<file path="config.mk">
export PLATFORM = asap7
export DESIGN_NAME = mp_add_seq16
export DESIGN_NICKNAME = d
export VERILOG_FILES = /design/src/rtl/mp_add_seq16.sv
export SDC_FILE = /design/constraint.sdc
export NUM_CORES = 1
export LEC_CHECK = 0
export CORE_MARGIN = 3
export CORE_UTILIZATION = 30
export CORNER = BC
export DETAILED_ROUTE_END_ITERATION = 6
export DONT_BUFFER_PORTS = 1
export GPL_TIMING_DRIVEN = 0
export SYNTH_ARGS = -nofsm -noshare
export SYNTH_HDL_FRONTEND = slang
export SYNTH_SLANG_ARGS = --single-unit
</file>
<file path="constraint.sdc">
# times in ps, capacitances in fF
create_clock -name clk -period 286 [get_ports clk]
set_input_delay 14.3 -clock clk [delete_from_list [all_inputs] [get_ports clk]]
set_output_delay 14.3 -clock clk [all_outputs]
set_load 3 [all_outputs]
</file>
<file path="src/rtl/mp_add_seq16.sv">
// ---------------------------------------------------------------------------
// mp_add_seq16
//    Sequential multi-precision adder/subtractor. Operands arrive one 16-bit
//    word pair per handshake, least-significant word first. This block does
//    not contain the adder. It drives an external 16-bit ripple adder,
//    chains that adder's carry from word to word, and registers each result
//    word behind a valid/ready output stage. The stage sustains one word per
//    cycle.
//
// Ports
//    clk, rst_n        clock, asynchronous active-low reset
//    in_valid/in_ready operand word handshake
//    in_a, in_b        operand words (A and B)
//    in_first/in_last  operand framing (least / most significant word)
//    in_sub            1 = A-B, 0 = A+B (taken from the first word only)
//    add_a/add_b/add_cin   operands driven to the external adder
//    add_sum/add_cout      result returned by the external adder
//    out_valid/out_ready   result word handshake
//    out_sum, out_carry    result word and its carry (sub: 1 = no borrow)
//    out_last, out_idx     framing of the result word
//    seq_err               one-cycle pulse on a framing error
// ---------------------------------------------------------------------------
module mp_add_seq16 #(
   parameter int CNT_W = 4
) (
   input  logic             clk,
   input  logic             rst_n,
   input  logic             in_valid,
   output logic             in_ready,
   input  logic [15:0]      in_a,
   input  logic [15:0]      in_b,
   input  logic             in_first,
   input  logic             in_last,
   input  logic             in_sub,
   output logic [15:0]      add_a,
   output logic [15:0]      add_b,
   output logic             add_cin,
   input  logic [15:0]      add_sum,
   input  logic             add_cout,
   output logic             out_valid,
   input  logic             out_ready,
   output logic [15:0]      out_sum,
   output logic             out_carry,
   output logic             out_last,
   output logic [CNT_W-1:0] out_idx,
   output logic             seq_err
);

   typedef enum logic {IDLE, BUSY} state_t;

   state_t             state_q, state_d;
   logic               out_valid_q;
   logic [15:0]        out_sum_q;
   logic               out_carry_q;
   logic               out_last_q;
   logic [CNT_W-1:0]   idx_q, idx_d;
   logic               seq_err_q, seq_err_d;
   logic               carry_q;
   logic               sub_q;

   logic               accept;
   logic               firstEff;
   logic               subEff;

   // The output register can take a new word when it is empty or is being
   // emptied in this same cycle. That allows full throughput.
   assign in_ready = !out_valid_q || out_ready;
   assign accept   = in_valid && in_ready;

   // In IDLE, any word starts a new operand, even if in_first is missing.
   assign firstEff = in_first || (state_q == IDLE);
   assign subEff   = firstEff ? in_sub : sub_q;

   // The adder is fed whether or not in_valid is high. The registers only
   // capture its result on an accept. For subtraction, A-B is computed as
   // A + ~B + 1, so the first word injects the +1 through the carry input.
   assign add_a   = in_a;
   assign add_b   = subEff ? ~in_b : in_b;
   assign add_cin = firstEff ? subEff : carry_q;

   // Next-state values. A framing error is a first-word marker whose
   // presence disagrees with the current state.
   assign idx_d     = firstEff ? '0 : idx_q + CNT_W'(1);
   assign state_d   = in_last ? IDLE : BUSY;
   assign seq_err_d = accept && (in_first == (state_q == BUSY));

   always_ff @(posedge clk or negedge rst_n) begin
      if (!rst_n) begin
         state_q     <= IDLE;
         out_valid_q <= 1'b0;
         out_sum_q   <= '0;
         out_carry_q <= 1'b0;
         out_last_q  <= 1'b0;
         idx_q       <= '0;
         seq_err_q   <= 1'b0;
         carry_q     <= 1'b0;
         sub_q       <= 1'b0;
      end else begin
         seq_err_q <= seq_err_d;
         if (accept) begin
            state_q     <= state_d;
            out_valid_q <= 1'b1;
            out_sum_q   <= add_sum;
            out_carry_q <= add_cout;
            out_last_q  <= in_last;
            idx_q       <= idx_d;
            carry_q     <= add_cout;
            sub_q       <= subEff;
         end else if (out_ready) begin
            out_valid_q <= 1'b0;
         end
      end
   end

   assign out_valid = out_valid_q;
   assign out_sum   = out_sum_q;
   assign out_carry = out_carry_q;
   assign out_last  = out_last_q;
   assign out_idx   = idx_q;
   assign seq_err   = seq_err_q;

endmodule

</file>
==> metrics.md, run 1 <==
| Metric | Value |
|---|---|
| First-pass GRT wire length | roughly 1000 um |
| Commonest non-fill, non-tap cell in the layout | BUFx2 |
| Cell family with most CP delay | flip-flops |
| Post-synthesis compound-gate area fraction | between 10 and 15% |
| Inserted Clock Buffers | 3 |
| Synth top area share | a little under half |
| CTS Root Cell | BUFx2 |
| Main combinational cell family by area after synthesis | buffers and inverters |
| GR Util M3 | 5.65% |
| Drt total wl | 721 um |
| Max Cap Viol | 0 |
| Grt ovf | 0 |
| Layout Nets | approximately 280 |
| Final Skew | 2.29 ps |
| FF-to-FF Start | out_valid$_DFFE_PN0P_ |
| Most frequent cells in the layout | BUFx2 (71), INVx1 (26), DFFASRHQNx1 (26), TIEHIx1 (26), AO21x1 (19) |
| Hold Crit Class | in2reg |
| Post-synthesis simple-gate area fraction | between 10% and 20% |
| Global routing usage on M4 | slightly above 5% |
| Total power | between 0.3 and 0.4 mW |
| Largest net degree at the start of global routing | 27 |
| H-tree depth | 1 |
| Post-CTS Setup Bufs | 0 |
| Critical path data arrival time | between 200 and 250 ps |
| Drt first pass iters | 4 |
| CTS max path bufs | 2 |
| CP max stage cell | DFFASRHQNx1 |
| Synth Register Bits | 26 |
| Max Slew Vio Count | 0 |
| Clock Latency Late Sink | 38 ps |
| Top Usage Layer GRT | M2 |
| Tcrit/Tclk final | between 70% and 80% |
| Fin crit period | around 220 ps |
| Rel. slew slack | a little under three quarters |
| Netlist cell types | 22 |
| Post-DP HPWL | between 500 and 600 um |
| Global placement routability congestion | just under 0.5 |
| Fin util | 41.0% |
| Hold Fails Final Rpt | 0 |
| I/O pin count | ~110 |
| Maximum VDD drop | approximately 2.4 mV |
| Initial DRC Count | 39 |
| Routed length per instance | approximately 2.5 um |
| Antenna viol nets, final | 0 |
| Post-synthesis xor/xnor area fraction | roughly 13% |
| Leading area contributor after synthesis | DFFASRHQNx1 |
| Hold worst-path end | state_q$_DFFE_PN0P_ |
| Cell Chain, Critical Path | OR2x6, OA21x2, BUFx6f, BUFx12f, XNOR2x1 |
| Clk sink count | 26 |
| Area delta synth->final | 31.3% |
| Setup CP Type | reg2out |
| Crit start category | register |
| Post-synthesis adder-cell area fraction | 0% |
| Synthesized cell area | between 20 and 25 um^2 |
| Finish-stage setup viols | 0 |
| Die height | between 10 and 15 um |
| Status | finished, final reports clean |
| Antenna cells | 0 |
| Vias per inst | roughly 5.4 |
| Fmax | ~4600 MHz |
| Reg2reg setup slack | roughly 120 ps |
| Via count | roughly 1600 |
| Register area share after synthesis | between 40% and 50% |
| Cell Pwr Density | about 13000 nW/um^2 |
| RSZ-0062 raised after global routing | no |
| Setup_tns | 0 ps |
| Syn. warnings | 1 |
| Cells after synthesis | ~150 |
| Reg2reg end | out_sum[13]$_DFFE_PN0P_ |
| Setup crit end kind | output pin |
| Worst-path maximum fanout | 10 |
| Hold path start | in_last |
| Hold Path Cell Cnt | 4 |
| Top post-synthesis cells by area | DFFASRHQNx1 (47%), XNOR2x1 (8.3%), AO21x1 (7.8%) |
| Crit path required time | around 270 ps |
| Clock-pin slew on the worst setup and hold paths | 33 ps |
| Row count | 30 |
| All-layer global routing usage | just over 4% |
| Least-Margin Pin Slew | between 90 and 100 ps |
| CP peak stage delay | roughly 62 ps |
| Die width | 14.4 um |
| Share of post-route cells with drive strength above 1 | 46.0% |
| Buf/Inv on CP | 2 |
| M2 global-route usage | between 6 and 7% |
| Starting density of the core | between 30% and 40% |
| CORE AREA | 67.8 um^2 |
| Crit path from | state_q$_DFFE_PN0P_ |
| Vias in the first global route | 1512 |
| Full die area | between 200 and 250 um^2 |
| Remaining DRCs | 0 |
| Syn_area_per_cell | 0.142 um^2 |
| Static leakage | 13.7 nW |
| Port bufs | 0 |
| Worst reg-to-reg path cell count | 5 |
| CTS tree | done |
==> report_power, final <==
group,internal [mW],switching (mW)
clock,0.0166,0.0446
sequential,0.129,0.00955
combinational,0.0624,0.0878
==> area by class of cell <==
class,count,area (um^2)
Fill cell,350,40.0
Multi-Input combinational cell,74,8.28
Tap cell,60,1.75
Buffer,22,1.87
Inverter,26,1.14
Timing Repair Buffer,48,3.50
Tie cell,26,1.14
Clock buffer,3,0.219
Clock inverter,1,0.0729
Sequential cell,26,9.86
==> state kept, by name, summed over array words and instances (netlist names) <==
name	flops
out_valid	1
out_idx	4
out_last	1
seq_err	1
out_sum	16
state_q	1
sub_q	1
carry_q	1
==> worst max path at each step <==
| stage | depth (start not counted) | endpoint |
|---|---|---|
| floorplan | 5 | add_b[10] |
| global placement | 5 | add_b[10] |
| detailed placement | 5 | add_b[8] |
| CTS | 5 | add_b[8] |
| global route | 5 | add_b[7] |
| finish | 5 | add_b[8] |
==> stage by stage <==
| stage | hold WS (ps) | worst slack [ps] | cells | area [um^2] |
|---|---|---|---|---|
| 6_report | 3.34 | 67.1 | 286 | 27.8 |
| 3_5_place_dp | -1.51 | 113 | 234 | 24.0 |
| 3_3_place_gp | -1.51 | 114 | 234 | 24.0 |
| 4_1_cts | 2.27 | 65.7 | 286 | 27.8 |
| 5_1_grt | 2.24 | 60.0 | 286 | 27.8 |
| 2_1_floorplan | -2.60 | 121 | 174 | 22.3 |
==> synthesized netlist by cell type, drive strengths merged <==
cell type,count
AND2,17
AND3,2
AND4,1
AO21,19
AOI21,2
AOI221,1
BUF,22
DFFASRHQN,26
INV,26
NAND2,2
OA21,3
OA211,1
OAI21,4
OR2,3
OR3,2
OR5,1
TIEHI,1
XNOR2,16
==> cells by family after synthesis <==
group,Yosys count
and+or+nand+nor,28
AOI/OAI and AO/OA,30
other,1
xor gates and xnor gates,16
buffers and inverters,48
DFF,26
==> timing repair <==
action | 4_1_cts | 5_1_grt
hold endpoints to repair | 50 | 0
hold buffers | 48 | 0
gates resized for setup | 0 | 0
==> worst reg2reg max path: stages, from the launching register on <==
cell and delay, ps:
DFFASRHQNx1 56, OA21x2 28, BUFx2 27, AND2x2 20
BUFx2 12, AO21x1 11
==> per-layer routing <==
metal | wire length [um] | share of wire, % | up-vias
M1 | - | - | 555
M2 | 232 | 32 | 792
M3 | 238 | 33 | 159
M4 | 168 | 23 | 46
M5 | 81 | 11 | 0
M6 | 0 | 0 | 0
M7 | 0 | 0 | -
No activity file was read; power rests on OpenSTA's default activity.
==> run 2: changes to the inputs <==
clock period = 220 ps   (was 286 ps; I/O delays follow)
==> run 2 against run 1 <==
Non-clock buffer count is 3 higher; sequential power up 29%; setup slack lost 59 ps; critical path depth is the same; highest routed layer unchanged; worst hold slack got worse by 2.6 ps; total power increased by 31%; flip-flop and latch count is the same; combinational power up 32%; wire length rose by 0.42%; clock skew is 0.25 ps higher; final area grew 0.84%; cell count is 1.0% higher.
==> metrics.md, run 2 (same netlist as run 1, synthesis figures left out) <==
| Metric | Value |
|---|---|
| Clock-pin slew on the worst setup and hold paths | approximately 35 ps |
| Antenna viol nets, final | 0 |
| Cell Pwr Density | 16300 nW/um^2 |
| Hold Crit Class | in2async |
| Post-DP HPWL | between 500 and 600 um |
| Crit path required time | about 210 ps |
| CTS tree | done |
| Rel. slew slack | 71.8% |
| CTS Root Cell | BUFx2 |
| Remaining DRCs | 0 |
| Max Cap Viol | 0 |
| Max FFs per register | 16 |
| CTS max path bufs | 2 |
| Maximum VDD drop | 3.15 mV |
| Fmax | about 4700 MHz |
| Static leakage | 13.9 nW |
| Via count | approximately 1600 |
| WL M4 | between 150 and 200 um |
| Worst-path maximum fanout | 10 |
| Internal Dissipation | between 0.2 and 0.3 mW |
| Fin util | around 41% |
| Reg2reg setup slack | 53 ps |
| Initial DRC Count | 35 |
| Routed length on M2 | between 200 and 250 um |
| Total power | about 0.46 mW |
| CORE AREA | around 68 um^2 |
| Full die area | roughly 210 um^2 |
| Row count | 30 |
| Critical path data arrival time | roughly 200 ps |
| Hold Fails Final Rpt | 0 |
| Clk network pwr share | around 17% |
| Tcrit/Tclk final | between 90% and 100% |
| Die height | approximately 14 um |
| Routed length per instance | roughly 2.5 um |
| M3 Routed Length | between 200 and 250 um |
| Vias in the first global route | around 1500 |
| Setup_tns | 0 ps |
| Sw Pwr | between 0.15 and 0.2 mW |
| Port bufs | 0 |
| Drt first pass iters | 4 |
| Die width | around 14 um |
| Max Slew Vio Count | 0 |
| Power share of the combinational group | a little over two fifths |
| Largest net degree at the start of global routing | 27 |
| Sequential power share | between 30% and 40% |
| Setup CP Type | reg2out |
| Fin crit period | between 200 and 250 ps |
| Area delta synth->final | 32.4% |
| Clk sink count | 26 |
| Commonest non-fill, non-tap cell in the layout | BUFx2 |
| Share of post-route cells with drive strength above 1 | 46.7% |
| Filler Cells Inserted | approximately 350 |
| Global placement routability congestion | 0.494 |
| Starting density of the core | 31.2% |
| First-pass GRT wire length | 1010 um |
| Drt total wl | 724 um |
| Least-Margin Pin Slew | ~90 ps |
| Final Skew | approximately 2.5 ps |
| Most frequent cells in the layout | BUFx2 (73), INVx1 (26), DFFASRHQNx1 (26), TIEHIx1 (26), AO21x1 (19) |
| H-tree depth | 1 |
| Crit start category | register |
| Finish-stage setup viols | 0 |
| Inserted Clock Buffers | 3 |
| Status | finished, final reports clean |
| Post-CTS Resized | 0 |
| Layout Nets | roughly 290 |
| Antenna cells | 0 |
| All-layer global routing usage | slightly above 4% |
| Setup crit end kind | output pin |
| Grt ovf | 0 |
| Vias per inst | 5.37 |
| Clock Latency Late Sink | around 38 ps |
| I/O pin count | 114 |
| RSZ-0062 raised after global routing | no |
| Net Sw Frac | approximately two fifths |
==> run 2: changes by cell type in the layout (fill, tap and decap cells not counted) <==
cell,change
BUFx2,+2
BUFx3,+1
==> run 2: routing by layer <==
| layer | share of wire [%] | track usage, % |
|---|---|---|
| M2 | 32 | 6.96 |
| M3 | 33 | 5.65 |
| M4 | 23 | 5.18 |
| M5 | 11 | 2.84 |
| M6 | 0 | 0 |
| M7 | 0 | 0 |
==> run 2: cell type report <==
type / count / area, um^2 / area share [%]
plain buffers: 22 / 1.87 / 6.65
clock buffers: 3 / 0.219 / 0.780
clock inverters: 1 / 0.0729 / 0.260
inverters: 26 / 1.14 / 4.05
multi-input cells: 74 / 8.28 / 29.5
flip-flops and latches: 26 / 9.86 / 35.1
well taps: 60 / 1.75 / 6.24
tie cells: 26 / 1.14 / 4.05
repair buffers: 51 / 3.73 / 13.3
==> run 2: critical path: stages (launching register included) <==
cell	delay (ps)
DFFASRHQNx1	59
OR2x6	29
OA21x2	19
BUFx6f	15
BUFx12f	17
XNOR2x1	21
==> run 2: timing repair <==
item	in CTS	in global routing
hold buffers	49	1
endpoints found under the hold margin	51	1
endpoints found under the setup margin	0	10
setup buffers	0	1
==> run 2: worst paths after layout <==
check / startpoint / depth (start not counted) / endpoint
max: state_q$_DFFE_PN0P_ / 5 / add_b[8]
min: rst_n / 3 / out_sum[13]$_DFFE_PN0P_
max reg2reg: out_valid$_DFFE_PN0P_ / 5 / out_sum[13]$_DFFE_PN0P_
min reg2reg: out_idx[2]$_DFFE_PN0P_ / 1 / out_idx[2]$_DFFE_PN0P_
max in group asynchronous: rst_n / 3 / out_idx[3]$_DFFE_PN0P_
min in group clk: in_first / 4 / seq_err$_DFF_PN0_
==> run 2: through the flow <==
stage / cells / worst slack (ps) / area (um^2) / hold slack, ps
after detailed placement: 234 / 50.2 / 24.0 / -4.81
after global routing: 289 / 1.23 / 28.1 / 0.854
after CTS: 287 / 2.98 / 27.9 / 0.783
after global placement: 234 / 51.0 / 24.0 / -4.81
final: 289 / 8.48 / 28.1 / 0.779
after floorplan: 174 / 57.8 / 22.3 / -5.90
==> run 2: power groups by stage <==
stage / registers (mW) / logic [mW] / clock network, mW
floorplan: 0.183 / 0.158 / 0
global placement: 0.185 / 0.175 / 0
detailed placement: 0.185 / 0.176 / 0
CTS: 0.181 / 0.200 / 0.0815
global route: 0.182 / 0.210 / 0.0865
finish: 0.180 / 0.198 / 0.0799
